**config.mk**
```make
export PLATFORM = ihp-sg13g2
export DESIGN_NAME = rv_alu_flat
export DESIGN_NICKNAME = d
export VERILOG_FILES = /design/src/rtl/rv_pkg.sv /design/src/rtl/rv_alu_if.sv /design/src/rtl/rv_alu_shifter.sv /design/src/rtl/rv_alu.sv /design/src/flat_wrapper.sv
export SDC_FILE = /design/constraint.sdc
export NUM_CORES = 1
export LEC_CHECK = 0
export BUFFER_PORTS_ARGS = -buffer_cell sg13g2_buf_2
export CAP_MARGIN = 10
export CORE_MARGIN = 20
export CORE_UTILIZATION = 40
export DETAILED_ROUTE_END_ITERATION = 10
export GPL_TIMING_DRIVEN = 0
export HOLD_SLACK_MARGIN = 0.06
export MAX_ROUTING_LAYER = Metal4
export PLACE_DENSITY = 0.63
export SETUP_SLACK_MARGIN = 0.05
export SYNTH_ARGS = -nofsm -noshare
export SYNTH_HDL_FRONTEND = slang
export SYNTH_HIERARCHICAL = 1
export SYNTH_SLANG_ARGS = --single-unit
```
**constraint.sdc**
```tcl
create_clock -name clk -period 3.87 [get_ports clk]
set_clock_uncertainty 0.1 [all_clocks]
set_input_delay 0.387 -clock clk [delete_from_list [all_inputs] [get_ports clk]]
set_output_delay 0.387 -clock clk [all_outputs]
set_load 0.03 [all_outputs]
```
**src/rtl/rv_pkg.sv**
```systemverilog
// Shared RV32I definitions: ALU function codes and base opcode constants.
// Imported by the ALU and by the rest of the core.
package rv_pkg;

  // ALU fn = {alt, funct3}; alt only distinguishes ADD/SUB and SRL/SRA
  localparam logic [3:0] ALU_ADD  = 4'd0;
  localparam logic [3:0] ALU_SLL  = 4'd1;
  localparam logic [3:0] ALU_SLT  = 4'd2;
  localparam logic [3:0] ALU_SLTU = 4'd3;
  localparam logic [3:0] ALU_XOR  = 4'd4;
  localparam logic [3:0] ALU_SRL  = 4'd5;
  localparam logic [3:0] ALU_OR   = 4'd6;
  localparam logic [3:0] ALU_AND  = 4'd7;
  localparam logic [3:0] ALU_SUB  = 4'd8;
  localparam logic [3:0] ALU_SRA  = 4'd13;

  typedef enum logic [2:0] {
    F3_ADD  = 3'd0,
    F3_SLL  = 3'd1,
    F3_SLT  = 3'd2,
    F3_SLTU = 3'd3,
    F3_XOR  = 3'd4,
    F3_SR   = 3'd5,
    F3_OR   = 3'd6,
    F3_AND  = 3'd7
  } alu_f3_e;

  localparam logic [6:0] OPC_LUI    = 7'b0110111;
  localparam logic [6:0] OPC_AUIPC  = 7'b0010111;
  localparam logic [6:0] OPC_JAL    = 7'b1101111;
  localparam logic [6:0] OPC_JALR   = 7'b1100111;
  localparam logic [6:0] OPC_BRANCH = 7'b1100011;
  localparam logic [6:0] OPC_LOAD   = 7'b0000011;
  localparam logic [6:0] OPC_STORE  = 7'b0100011;
  localparam logic [6:0] OPC_OP_IMM = 7'b0010011;
  localparam logic [6:0] OPC_OP     = 7'b0110011;

endpackage

```
**src/rtl/rv_alu_if.sv**
```systemverilog
// Operand/result bundle between the operand mux (master) and the ALU (slave).
interface rv_alu_if #(
  parameter int WIDTH = 32
);
  logic             in_valid;
  logic [WIDTH-1:0] x;
  logic [WIDTH-1:0] y;
  logic [3:0]       fn;
  logic [WIDTH-1:0] out;
  logic             zero;
  logic             out_valid;

  modport master (output in_valid, x, y, fn, input out, zero, out_valid);
  modport slave  (input in_valid, x, y, fn, output out, zero, out_valid);
endinterface

```
**src/rtl/rv_alu_shifter.sv**
```systemverilog
// Combinational barrel shifter for SLL/SRL/SRA.
module rv_alu_shifter #(
  parameter int WIDTH = 32,
  parameter int SHW   = $clog2(WIDTH)
) (
  input  logic [WIDTH-1:0] operand,
  input  logic [SHW-1:0]   amount,
  input  logic             left,
  input  logic             arith,
  output logic [WIDTH-1:0] result
);

  always_comb begin
    if (left)
      result = operand << amount;
    else if (arith)
      result = $unsigned($signed(operand) >>> amount);
    else
      result = operand >> amount;
  end

endmodule

```
**src/rtl/rv_alu.sv**
```systemverilog
// RV32I integer ALU: one-cycle registered result and zero flag, one op per cycle.
module rv_alu
  import rv_pkg::*;
#(
  parameter int WIDTH = 32
) (
  input  logic    clk,
  input  logic    rst,
  rv_alu_if.slave bus
);

  localparam int SHW = $clog2(WIDTH);

  alu_f3_e          f3;
  logic             alt;
  logic [WIDTH-1:0] sum;
  logic [WIDTH-1:0] diff;
  logic [WIDTH-1:0] sh_res;
  logic [WIDTH-1:0] result;

  assign f3   = alu_f3_e'(bus.fn[2:0]);
  assign alt  = bus.fn[3];
  assign sum  = bus.x + bus.y;
  assign diff = bus.x - bus.y;

  // Only the low SHW bits of y select the shift distance
  rv_alu_shifter #(.WIDTH(WIDTH), .SHW(SHW)) u_shifter (
    .operand (bus.x),
    .amount  (bus.y[SHW-1:0]),
    .left    (f3 == F3_SLL),
    .arith   (alt),
    .result  (sh_res)
  );

  always_comb begin
    // NOTE: default first so every path assigns result and no latch is inferred.
    result = '0;
    unique case (f3)
      F3_ADD:  result = alt ? diff : sum;
      F3_SLL,
      F3_SR:   result = sh_res;
      F3_SLT:  result = {{(WIDTH-1){1'b0}}, $signed(bus.x) < $signed(bus.y)};
      F3_SLTU: result = {{(WIDTH-1){1'b0}}, bus.x < bus.y};
      F3_XOR:  result = bus.x ^ bus.y;
      F3_OR:   result = bus.x | bus.y;
      F3_AND:  result = bus.x & bus.y;
      default: result = '0;
    endcase
  end

  // zero tracks the same value loaded into out, so it is reset to 1 alongside out = 0
  always_ff @(posedge clk or posedge rst) begin
    if (rst) begin
      bus.out       <= '0;
      bus.zero      <= 1'b1;
      bus.out_valid <= 1'b0;
    end else begin
      // NOTE: non-blocking assignments so all registers update from pre-edge values.
      bus.out_valid <= bus.in_valid;
      if (bus.in_valid) begin
        bus.out  <= result;
        bus.zero <= (result == '0);
      end
    end
  end

endmodule

```
**src/flat_wrapper.sv**
```systemverilog
// flat-port wrapper written by rule: the top's interface ports become plain ports
module rv_alu_flat import rv_pkg::*;
#(
  parameter int WIDTH = 32
)
  (clk, rst, bus_in_valid, bus_x, bus_y, bus_fn, bus_out, bus_zero, bus_out_valid);
  rv_alu_if #(.WIDTH(WIDTH)) bus_i ();
  input  logic clk;
  input  logic rst;
  input wire logic [$bits(bus_i.in_valid)-1:0] bus_in_valid;
  input wire logic [$bits(bus_i.x)-1:0] bus_x;
  input wire logic [$bits(bus_i.y)-1:0] bus_y;
  input wire logic [$bits(bus_i.fn)-1:0] bus_fn;
  output wire logic [$bits(bus_i.out)-1:0] bus_out;
  output wire logic [$bits(bus_i.zero)-1:0] bus_zero;
  output wire logic [$bits(bus_i.out_valid)-1:0] bus_out_valid;
  assign bus_i.in_valid = bus_in_valid;
  assign bus_i.x = bus_x;
  assign bus_i.y = bus_y;
  assign bus_i.fn = bus_fn;
  assign bus_out = bus_i.out;
  assign bus_zero = bus_i.zero;
  assign bus_out_valid = bus_i.out_valid;
  rv_alu #(.WIDTH(WIDTH)) u_core (.clk(clk), .rst(rst), .bus(bus_i));
endmodule
```
Word-level counts from Yosys, hierarchy flattened
Index checks and enable logic that the tools add are counted.
{ "classes": {"shift": 3, "add_sub_neg": 2, "mux": 4, "n_bitwise": 3, "reduce_logical": 3, "n_eq_ne": 7, "magnitude_cmp": 2} }
{ "op_table": {"columns": ["operator", "n"], "rows": [
  ["$pmux 32 s7", 1],
  ["$mux 32", 3],
  ["$lt 32x32->1", 2],
  ["$add 32x32->32", 1],
  ["$and 32x32->32", 1],
  ["$logic_not 32->1", 1],
  ["$or 32x32->32", 1],
  ["$shl 32x5->32", 1],
  ["$shr 32x5->32", 1],
  ["$sshr 32x5->32", 1],
  ["$sub 32x32->32", 1],
  ["$xor 32x32->32", 1],
  ["$eq 3x3->1 const B", 4],
  ["$eq 3x2->1 const B", 2],
  ["$eq 3x1->1 const B", 1],
  ["$logic_not 3->1", 1],
  ["$reduce_or 2->1", 1]
]} }
{ "word_totals": {"regBits": 34, "out_inout_bits": 34} }

Longest topological paths before layout
Gate-level depths: netlist of run 1.
{ "depth": {"word_depth": 5, "mapped_depth": 24} }

Hierarchy
The synthesis of run 1 kept the hierarchy.
{ "by_module_without_submodules": {"columns": ["mod", "instances", "cells_per_inst", "seq_area_each_um2", "area_per_inst_um2"], "rows": [
  ["rv_alu", 1, 1225, 1665.6, 13236.1],
  ["rv_alu_shifter", 1, 499, 0.0, 7042.5]
]} }

Worst setup path after synthesis of run 1
OpenSTA, ideal clock, no wires.
{ "synth_path": {"kind": "in2reg", "start": "input bus_fn[1]", "end": "register u_core/bus.zero (netlist name)", "arrival_time_ps": 3111, "required_time_ps": 3641, "path_slack_ps": 529, "stages": 24, "path_buffers": 7, "setup_time_ps": 129, "path_cell_list": "buf_1 -> nor2b_1 -> buf_1 -> buf_1 -> buf_1 -> buf_8 -> and2_1 -> buf_2 -> buf_2 -> a221oi_1 -> o21ai_1 -> nand4_1 -> nand2_1 -> nand3b_1 -> nor4_1 -> nand4_1 -> nor3_1 -> nand4_1 -> nor4_1 -> and4_1 -> and4_2 -> nand3_1 -> nor4_2 -> a22oi_1"} }
{ "synth_between": {"elab_chain_len": 4, "word_cells_on_any_way": 12} }
{ "synth_lines": {"columns": ["element", "line", "source"], "rows": [
  ["start, declared", "flat_wrapper.sv:13", "input wire logic [$bits(bus_i.fn)-1:0] bus_fn;"],
  ["$eq 3x1->1", "rv_alu.sv:30", ".left (f3 == F3_SLL),"],
  ["$mux 32", "rv_alu_shifter.sv:14", "if (left)"],
  ["net u_core.sh_res[1]", "rv_alu.sv:18", "logic [WIDTH-1:0] sh_res;"],
  ["$pmux 32 s7", "rv_alu.sv:38", "unique case (f3)"],
  ["$logic_not 32->1", "rv_alu.sv:62", "bus.zero <= (result == '0);"]
]} }
The timed path passes the listed nets, and every way through them passes these cells.
A chain may end at the register's enable or synchronous reset.

Final worst setup path of run 1
{ "layout_path": {"start": "input bus_fn[1]", "end": "register u_core/bus.out[1] (netlist name)"} }
{ "layout_between": {"elab_chain_len": 3, "word_cells_on_any_way": 11} }
{ "layout_lines": {"columns": ["element", "line"], "rows": [
  ["$eq 3x1->1", "rv_alu.sv:30"],
  ["$mux 32", "rv_alu_shifter.sv:14"],
  ["net u_core.sh_res[1]", "rv_alu.sv:18"],
  ["$pmux 32 s7", "rv_alu.sv:38"]
]} }
The timed path passes the listed nets, and every way through them passes these cells.

==> reports/summary.txt, run 1 <==
final weighted congestion in routability-driven placement -> 0.767
endpoint required time on the critical path -> 3820 ps
synth top area cells -> mux2_1 9.8%, mux4_1 9.4%, o21ai_1 8.5%
number of endpoints failing setup at the final stage -> 0
final design utilization -> 46.2%
data arrival at the endpoint of the critical path -> 3710 ps
average detailed-routed wire length per instance -> 37.9 um
total leakage power -> 1750 nW
number of tap cells inserted -> 0
cell with the most instances on the worst path -> buf_1
1st-iter DRT viols -> 1792
input/output buffers -> 76
status -> finished clean
clock input transition at the sequential cells of the worst setup and hold paths -> 30 ps
cell area after synthesis -> 20300 um2
count of vias placed by the detailed router -> 15500
Detail Placement HPWL -> 63000 um
total of fill cells in the finished design -> 3209
clock sinks -> 34
Metal3 layer wire length in the routed design -> 36100 um
number of antenna violations at the first check in global routing -> 0
I/O pin total -> 105
Synthesis Warnings -> 5
Starting Density -> 41.2%
Worst Hold Class -> register to register
detailed-route DRC error count -> 0
share of the clock period used by the worst path -> 97.2%
worst slew slack as a fraction of its limit -> 77.0%
Worst path max stage delay -> 350 ps
layout overhead on the synthesized area -> 12.3%
clock tree root buffer cell -> buf_8
share of cells above drive strength 1 -> 11.4%
Worst-Skew Late Latency -> 170 ps
CP max FO -> 8
flop and latch count out of synthesis -> 34
cell area reported after detailed placement -> 22000 um2
post-route design area -> 22800 um2
Post-Synthesis Net Count -> 1795
overall track demand over capacity in global routing -> 18.9%
depth of the CTS H-tree -> 3
global route total overflow -> 0
post-synthesis average cell area -> 11.8 um2
n_diodes -> 0
global-route wire length before repair -> 110000 um
maximum number of pins on one net before global-route repair -> 9
Routed Metal4 length -> 7830 um
actual slew at the worst max-slew pin -> 577 ps
kind of end point of the critical path -> register
max-cap violation count -> 0
CTS tree -> built
clock buffers created by TritonCTS -> 9
combined area of the multi-input logic cells -> 16200 um2
hold buffers post-CTS -> 0
number of placement rows -> 58
setup repair after global routing missed its margin -> no
setup tns final -> 0 ps
ANT nets after route -> 0
worst setup path class -> input port to register
number of hold-slack violations in the final timing report -> 0
width of the die -> 265 um
number of nets at the end of the flow -> 2060
detailed-routing wirelength on Metal2 -> 31500 um
number of global-route vias before repair -> 14400
worst-case clock buffer depth -> 2
post-layout min period -> 3760 ps
Post-Syn Instances -> 1724
Yosys top cell area share -> 9.84%
footprint of the flip-flops and latches -> 1670 um2
routed via count divided by cell count -> 7.77
drt first pass iters -> 5
number of distinct library cells after synthesis -> 44
wire length after detailed routing -> 75500 um
max-fanout violation count -> 0
total power per unit cell area -> 90.1 nW/um2
type of element launching the critical path -> input port
die outline area -> 70300 um2
DIE HEIGHT -> 265 um
worst vdd ir -> 0.00175 V
maximum clock rate -> 266 MHz
leading area contributor after synthesis -> mux2_1
Std-Cell Core Area -> 49300 um2
final-report max-slew violation count -> 0
cell type of the slowest stage on the worst timing path -> nor2_1
sequential area share after synthesis -> 8.21%
most common flop cell mapped by yosys -> dfrbpq_1
==> final timing paths <==
check | start | end | slack, ps | cells past startpoint
setup / recovery | bus_fn[1] | u_core/bus.out[1] | 110 | 40
hold / removal | u_core/bus.out[23] | u_core/bus.out[23] | 200 | 2
setup reg to reg | u_core/bus.out[3] | u_core/bus.out[3] | 3270 | 2
hold reg to reg | u_core/bus.out[23] | u_core/bus.out[23] | 200 | 2
max in group asynchronous | rst | u_core/bus.out[25] | 2660 | 5
min in group asynchronous | rst | u_core/bus.out[20] | 490 | 3
==> cells by family (layout without fill, tap and decap cells) <==
kind of cell           count (synthesis)  in the layout  synth area share, %
multiplexers                         161            161                 19.3
AND/OR/NAND/NOR                      731            731                 31.9
AO/OA/AOI/OAI                        491            491                 25.1
buffers and inverters                263            532                 12.3
flip-flops                            34             34                 8.21
XOR/XNOR                              44             44                 3.15
==> area by class of cell <==
type	instances	area share, %
Buffer	184	9.15
Clock inverter	6	0.143
Sequential cell	34	7.31
Multi-Input combinational cell	1427	71.1
Timing Repair Buffer	255	9.48
Inverter	78	1.93
Clock buffer	9	0.932
==> repair_timing <==
action,in CTS,in global routing
endpoints found under the hold margin,0,0
gates cloned,0,0
endpoints found under the setup margin,1,2
resized for setup,23,37
pin swaps,8,6
setup buffers,25,8
==> cells in the final DEF, fill, tap and decap left out, types with 49 or more instances in the layout <==
cell type / n
nor2_1: 162
nand3_1: 63
inv_1: 78
mux4_1: 50
nand2_1: 186
buf_2: 118
nand2b_1: 49
a22oi_1: 73
a221oi_1: 70
buf_1: 263
o21ai_1: 191
a21oi_1: 123
mux2_1: 109
==> registers in the layout, indices dropped and copies added (netlist names) <==
| register | flops |
|---|---|
| u_core/bus.out | 32 |
| u_core/bus.out_valid | 1 |
| u_core/bus.zero | 1 |
==> synth_stat cells (all sizes together) (34+ instances only) <==
master	number
a22oi	73
nor2	166
mux4	50
nor2b	43
nand2b	50
nand3	63
a21oi	123
o21ai	191
nand2	188
dfrbpq	34
a221oi	70
mux2	111
nor3	50
inv	78
buf	185
a21o	34
==> power by group <==
group / internal [mW] / switching [mW]
Combinational: 0.482 / 0.739
Sequential: 0.527 / 0.0160
Clock: 0.175 / 0.111
==> worst max-delay path, delay by kind of cell <==
| kind | cells | cell delay (ps) |
|---|---|---|
| compound gates | 1 | 70 |
| buf+inv | 31 | 2320 |
| simple gates | 8 | 890 |
==> through the flow <==
| stage | setup slack, ps | hold WS (ps) | std cells | power (mW) |
|---|---|---|---|---|
| after global placement | -719 | 183 | 1800 | 1.63 |
| after floorplan | 529 | 260 | 1724 | 1.32 |
| final | 108 | 195 | 1993 | 2.05 |
| after CTS | 61.0 | 193 | 1985 | 2.00 |
| after detailed placement | -1250 | 186 | 1946 | 1.70 |
| after global routing | 31.6 | 181 | 1993 | 2.15 |
==> metal layers <==
layer	vias up	GRT usage, %	share of wire, %
Metal5	-	-	0
Metal4	0	0.358	10
Metal3	1246	23.4	48
Metal2	7400	31.7	42
Metal1	6844	-	-
No activity file was read; power rests on OpenSTA's default activity.
==> run 2: changes to the inputs <==
CAP_MARGIN = unset   (was 10)
SKIP_CTS_REPAIR_TIMING = 1   (was unset)
clock period = 4.05 ns   (was 3.87 ns; I/O delays follow)
==> run 2 against run 1 <==
Compared with the run above: non-clock buffer count down 24; global-route usage is 0.15 points lower; via count fell by 0.47%; total power fell by 5.2%; critical path depth is 17 lower; first-iteration DRC count is 5.2% lower; die area stayed put; critical path type unchanged; critical endpoint is now u_core/bus.zero; highest routed layer unchanged.
==> reports/summary.txt, run 2 (same netlist as run 1, synthesis figures left out) <==
status -> finished clean
most common cell after layout, fill and taps aside -> buf_1
worst-case clock buffer depth -> 2 (unchanged)
total leakage power -> 1760 nW (+0.68%)
max-fanout violation count -> 0 (unchanged)
kind of end point of the critical path -> register
Worst path max stage delay -> 300 ps (-50 ps)
switching power -> 822 uW (-5.2%)
actual slew at the worst max-slew pin -> 557 ps (-20.0 ps)
Switching Fraction -> 42.2% (about the same)
relative contribution of the clock network to total power -> 14.1% (about the same)
footprint of the flip-flops and latches -> 1670 um2 (unchanged)
cell type of the slowest stage on the worst timing path -> buf_1
die outline area -> 70300 um2 (unchanged)
CP bufs+invs -> 6 (-81%)
worst vdd ir -> 0.00168 V (-4.3%)
total of fill cells in the finished design -> 3229 (+0.62%)
Detail Placement HPWL -> 63000 um (unchanged)
worst setup path class -> input port to register
overall track demand over capacity in global routing -> 18.8% (-0.15 points)
cell area reported after detailed placement -> 22000 um2 (unchanged)
max-cap violation count -> 0 (unchanged)
worst slew slack as a fraction of its limit -> 77.8% (+0.80 points)
number of antenna violations at the first check in global routing -> 0 (unchanged)
clock sinks -> 34 (unchanged)
CP max FO -> 8 (unchanged)
commonest non-fill, non-tap cells in the layout -> 247 x buf_1, 191 x o21ai_1, 186 x nand2_1, 163 x nor2_1, 123 x a21oi_1
1st-iter DRT viols -> 1698 (-5.2%)
depth of the CTS H-tree -> 3 (unchanged)
total power per unit cell area -> 86.4 nW/um2 (-4.1%)
average detailed-routed wire length per instance -> 38.0 um (+0.43%)
maximum clock rate -> 261 MHz
family of cells with the greatest summed delay on the critical path -> simple AND/OR/NAND/NOR gates
detailed-route DRC error count -> 0 (unchanged)
number of tap cells inserted -> 0 (unchanged)
I/O pin total -> 105 (unchanged)
Starting Density -> 41.2% (unchanged)
ANT nets after route -> 0 (unchanged)
type of element launching the critical path -> input port
# placed instances -> 1946 (unchanged)
setup tns final -> 0 ps (unchanged)
maximum number of pins on one net before global-route repair -> 9 (unchanged)
Largest register FFs -> 32 (unchanged)
post-route design area -> 22500 um2 (-1.2%)
share of cells above drive strength 1 -> 10.9% (-0.52 points)
proportion of power drawn by combinational gates -> 59.2% (-0.3 points)
count of vias placed by the detailed router -> 15400 (-0.47%)
number of nets at the end of the flow -> 2036 (-1.2%)
n_diodes -> 0 (unchanged)
routed via count divided by cell count -> 7.83 (+0.74%)
final design utilization -> 45.7% (-0.56 points)
global-route wire length before repair -> 109000 um (-0.83%)
register with the highest flop count -> u_core/bus.out
cell breakdown of the critical path -> buf_16, buf_8, buf_1, buf_4, buf_1, a21oi_1, a221oi_1, buf_2, nor2b_2, nand3_1, nand4_1, nand2_1, nand3b_1, nor4_2, nand4_1, nor3_2, nand4_1, nor4_2, and4_1, and4_2, nand3_1, nor4_2, a22oi_1
share of the clock period used by the worst path -> 94.6%
final-report max-slew violation count -> 0 (unchanged)
combined area of the multi-input logic cells -> 16200 um2 (about the same)
DIE HEIGHT -> 265 um (unchanged)
data arrival at the endpoint of the critical path -> 3780 ps (+70 ps)
Top Registers -> u_core/bus.out (32), u_core/bus.out_valid (1), u_core/bus.zero (1)
final non-filler cell total -> 1969 (-1.2%)
wire length after detailed routing -> 74900 um (-0.78%)
Worst Hold Class -> register to register
layout overhead on the synthesized area -> 10.9%
input/output buffers -> 76 (unchanged)
CTS tree -> built
drt first pass iters -> 5 (unchanged)
clock buffers created by TritonCTS -> 9 (unchanged)
Worst-Skew Late Latency -> 180 ps (about the same)
portion of total power attributed to sequential cells -> 26.7% (+0.2 points)
setup repair after global routing missed its margin -> no
clock tree root buffer cell -> buf_8
number of hold-slack violations in the final timing report -> 0 (unchanged)
number of placement rows -> 58 (unchanged)
Std-Cell Core Area -> 49300 um2 (unchanged)
number of endpoints failing setup at the final stage -> 0 (unchanged)
number of global-route vias before repair -> 14300 (-0.69%)
internal power contribution -> 1.12 mW (-5.3%)
width of the die -> 265 um (unchanged)
global route total overflow -> 0 (unchanged)
final weighted congestion in routability-driven placement -> 0.767 (unchanged)
clock input transition at the sequential cells of the worst setup and hold paths -> 30 ps (about the same)
post-layout min period -> 3830 ps
endpoint required time on the critical path -> 4000 ps (+180 ps)
run 2: path summary, 6_finish.rpt:
check,startpoint,endpoint,cells past startpoint,slack [ps]
worst min-delay path,u_core/bus.out[23],u_core/bus.out[23],2,200
worst max-delay path,bus_y[0],u_core/bus.zero,23,220
max in group asynchronous,rst,u_core/bus.out[25],5,2830
worst min register to register,u_core/bus.out[23],u_core/bus.out[23],2,200
worst max register to register,u_core/bus.out[29],u_core/bus.out[29],3,3480
min in group asynchronous,rst,u_core/bus.out[20],3,500
run 2: power by group through the flow:
stage          Sequential (mW)  Combinational [mW]  Clock [mW]
4_1_cts                  0.519                1.10       0.279
2_1_floorplan            0.561               0.702           0
5_1_grt                  0.522                1.22       0.293
6_report                 0.519                1.15       0.275
3_5_place_dp             0.522                1.10           0
3_3_place_gp             0.522                1.04           0
run 2: final cells by class:
cell class	count	share of cell area, %
inverter	78	1.94
clock buffer	9	0.943
buffer	185	9.31
clock inverter	6	0.145
sequential	34	7.40
multi-input combinational	1427	71.9
timing repair buffer	230	8.40
run 2: worst reg2reg max path, stage delays in order, from the launching register on:
cell and delay (ps):
dfrbpq_1 180, nor2_1 30, a21o_1 120, inv_1 30
run 2: metrics by stage:
step                hold WS [ps]  setup slack, ps  power [mW]
floorplan                    260              691        1.26
global placement             183             -557        1.56
detailed placement           186            -1090        1.62
CTS                          198             -896        1.90
global route                 199             54.0        2.03
finish                       195              217        1.94
run 2: per-layer routing:
| metal | wire length, um | vias to the layer above | GRT usage [%] |
|---|---|---|---|
| Metal5 | 0 | - | - |
| Metal4 | 7710 | 0 | 0.377 |
| Metal3 | 36000 | 1249 | 23.4 |
| Metal2 | 31100 | 7371 | 31.3 |
| Metal1 | - | 6797 | - |
==> run 3: changes to the inputs <==
--- a/config.mk
+++ b/config.mk
@@ -8,10 +8,10 @@
 export BUFFER_PORTS_ARGS = -buffer_cell sg13g2_buf_2
 export CORE_MARGIN = 20
-export CORE_UTILIZATION = 40
+export CORE_UTILIZATION = 65
 export DETAILED_ROUTE_END_ITERATION = 10
 export GPL_TIMING_DRIVEN = 0
 export HOLD_SLACK_MARGIN = 0.06
 export MAX_ROUTING_LAYER = Metal4
-export PLACE_DENSITY = 0.63
+export PLACE_DENSITY = 0.91
 export SETUP_SLACK_MARGIN = 0.05
 export SKIP_CTS_REPAIR_TIMING = 1
==> constraint.sdc (replaced) <==
create_clock -name clk -period 4.05 [get_ports clk]
set_clock_uncertainty 0.1 [all_clocks]
set_input_delay 0.81 -clock clk [delete_from_list [all_inputs] [get_ports clk]]
set_output_delay 0.81 -clock clk [all_outputs]
set_load 0.03 [all_outputs]
==> run 3 against run 2 <==
Compared with the run above: utilization up 30 points; maximum frequency down 4.7%; routed wire length down 6.0%; worst setup slack worse by 190 ps; total power up 0.92%; global-route usage up 6.9 points; sequential power about the same; first-iteration DRC count up 35%; combinational power about the same.
==> reports/summary.txt, run 3 (same netlist as run 1, synthesis figures left out) <==
R2R Setup Slk -> 3460 ps (-20 ps)
relative contribution of the clock network to total power -> 13.8% (-0.3 points)
final-report max-slew violation count -> 0 (unchanged)
number of tap cells inserted -> 0 (unchanged)
share of cells above drive strength 1 -> 12.2% (+1.3 points)
number of placement rows -> 46 (-21%)
I/O pin total -> 105 (unchanged)
number of hold-slack violations in the final timing report -> 0 (unchanged)
DIE HEIGHT -> 217 um (-18%)
Worst-Skew Late Latency -> 170 ps (about the same)
max-cap violation count -> 0 (unchanged)
input/output buffers -> 76 (unchanged)
setup repair after global routing missed its margin -> yes
share of the clock period used by the worst path -> 99.3% (+4.7 points)
register with the highest flop count -> u_core/bus.out
data arrival at the endpoint of the critical path -> 3960 ps (+180 ps)
actual slew at the worst max-slew pin -> 528 ps (-28.4 ps)
n_diodes -> 0 (unchanged)
maximum clock rate -> 249 MHz (-4.7%)
endpoint required time on the critical path -> 3990 ps (about the same)
clock tree root buffer cell -> buf_8
portion of total power attributed to sequential cells -> 26.4% (-0.3 points)
number of endpoints failing setup at the final stage -> 0 (unchanged)
wire length after detailed routing -> 70400 um (-6.0%)
most common cell after layout, fill and taps aside -> buf_1
max-fanout violation count -> 0 (unchanged)
Std-Cell Core Area -> 30600 um2 (-38%)
Largest register FFs -> 32 (unchanged)
Worst Hold Class -> register to register
final design utilization -> 75.5% (+30 points)
Detail Placement HPWL -> 57000 um (-9.6%)
post-layout power -> 1.96 mW (+0.92%)
busiest grt layer -> Metal2
setup tns final -> 0 ps (unchanged)
worst setup path class -> input port to register
GR Metal4 Demand/Resource -> 2.84% (+2.5 points)
total power per unit cell area -> 84.9 nW/um2 (-1.8%)
clock input transition at the sequential cells of the worst setup and hold paths -> 30 ps (about the same)
worst-case clock buffer depth -> 2 (unchanged)
Starting Density -> 66.2% (+25 points)
Top Registers -> u_core/bus.out (32), u_core/bus.out_valid (1), u_core/bus.zero (1)
clock buffers created by TritonCTS -> 9 (unchanged)
Metal3 Usage GRT -> 29.1% (+5.7 points)
family of cells with the greatest summed delay on the critical path -> simple AND/OR/NAND/NOR gates
switching power -> 819 uW (-0.35%)
number of nets at the end of the flow -> 2055 (+0.93%)
worst slew slack as a fraction of its limit -> 78.9% (+1.1 points)
count of vias placed by the detailed router -> 16000 (+3.5%)
Switching Fraction -> 41.7% (-0.53 points)
global route total overflow -> 0 (unchanged)
worst vdd ir -> 0.00205 V (+22%)
internal power contribution -> 1.14 mW (+2.0%)
detailed-route DRC error count -> 0 (unchanged)
Metal2 Use GR -> 44.1% (+13 points)
kind of end point of the critical path -> register
width of the die -> 217 um (-18%)
average detailed-routed wire length per instance -> 35.4 um (-6.9%)
depth of the CTS H-tree -> 3 (unchanged)
total leakage power -> 630 nW (-64%)
Worst path max stage delay -> 320 ps (+20 ps)
post-layout min period -> 4020 ps (+189 ps)
drt first pass iters -> 6 (+1)
clock sinks -> 34 (unchanged)
type of element launching the critical path -> input port
die outline area -> 46900 um2 (-33%)
CP bufs+invs -> 16 (+10)
cell type of the slowest stage on the worst timing path -> nand4_1
routed via count divided by cell count -> 8.03 (+2.5%)
CTS tree -> built
status -> finished clean
commonest non-fill, non-tap cells in the layout -> 245 x buf_1, 191 x o21ai_1, 186 x nand2_1, 162 x nor2_1, 123 x a21oi_1
CP max FO -> 8 (unchanged)
maximum number of pins on one net before global-route repair -> 9 (unchanged)
final weighted congestion in routability-driven placement -> 0.836 (+9.0%)
global-route wire length before repair -> 102000 um (-6.1%)
ANT nets after route -> 0 (unchanged)
cell with the most instances on the worst path -> buf_16
layout overhead on the synthesized area -> 14.0%
number of antenna violations at the first check in global routing -> 0 (unchanged)
number of global-route vias before repair -> 14200 (-1.1%)
proportion of power drawn by combinational gates -> 59.8% (+0.6 points)
overall track demand over capacity in global routing -> 25.7% (+6.9 points)
1st-iter DRT viols -> 2290 (+35%)
## run 3: cell count changes in the layout (fill, tap and decap cells not counted), moves of 2 or more
cell	previous run	this run
buf_16	4	14
inv_1	80	78
buf_4	16	21
buf_2	118	122
buf_8	39	41
mux2_2	1	3
mux2_1	110	108
buf_1	247	245
## run 3: metal layers
| layer | up-vias | wire length [um] |
|---|---|---|
| Metal5 | - | 0 |
| Metal4 | 0 | 12700 |
| Metal3 | 1965 | 31200 |
| Metal2 | 7168 | 26500 |
| Metal1 | 6828 | - |
## run 3: stage by stage
step | cells | hold WS (ps) | instance area, um2 | setup WS [ps]
final | 1988 | 194 | 23100 | 28.8
after global placement | 1800 | 181 | 21000 | -713
after detailed placement | 1945 | 187 | 22000 | -1460
after CTS | 1960 | 196 | 22300 | -1320
after global routing | 1988 | 213 | 23100 | -68.9
after floorplan | 1724 | 260 | 20300 | 286
## run 3: power groups by stage
stage	registers [mW]	clock network [mW]	logic, mW
2_1_floorplan	0.561	0	0.702
3_3_place_gp	0.521	0	0.999
3_5_place_dp	0.521	0	1.07
4_1_cts	0.519	0.270	1.08
5_1_grt	0.522	0.290	1.23
6_report	0.519	0.270	1.17
## run 3: layout make-up
class	count	area (um2)
inverters	78	443
clock buffers	9	212
flip-flops and latches	34	1670
multi-input cells	1427	16200
repair buffers	249	2320
plain buffers	185	2260
fillers	1452	7520
clock inverters	6	32.7
## run 3: final timing paths
kind / endpoint / cells past startpoint / start
max: u_core/bus.zero / 29 / bus_fn[1]
min: u_core/bus.out[10] / 2 / u_core/bus.out[10]
max reg2reg: u_core/bus.out[24] / 2 / u_core/bus.out[24]
min reg2reg: u_core/bus.out[10] / 2 / u_core/bus.out[10]
max in group asynchronous: u_core/bus.out[18] / 5 / rst
min in group asynchronous: u_core/bus.out[2] / 3 / rst
## run 3: worst reg2reg max path, delay by kind of cell, from the launching register on
family	cells	stage delay, ps
AOI/OAI and AO/OA	1	100
and+or+nand+nor	1	60
DFF	1	200
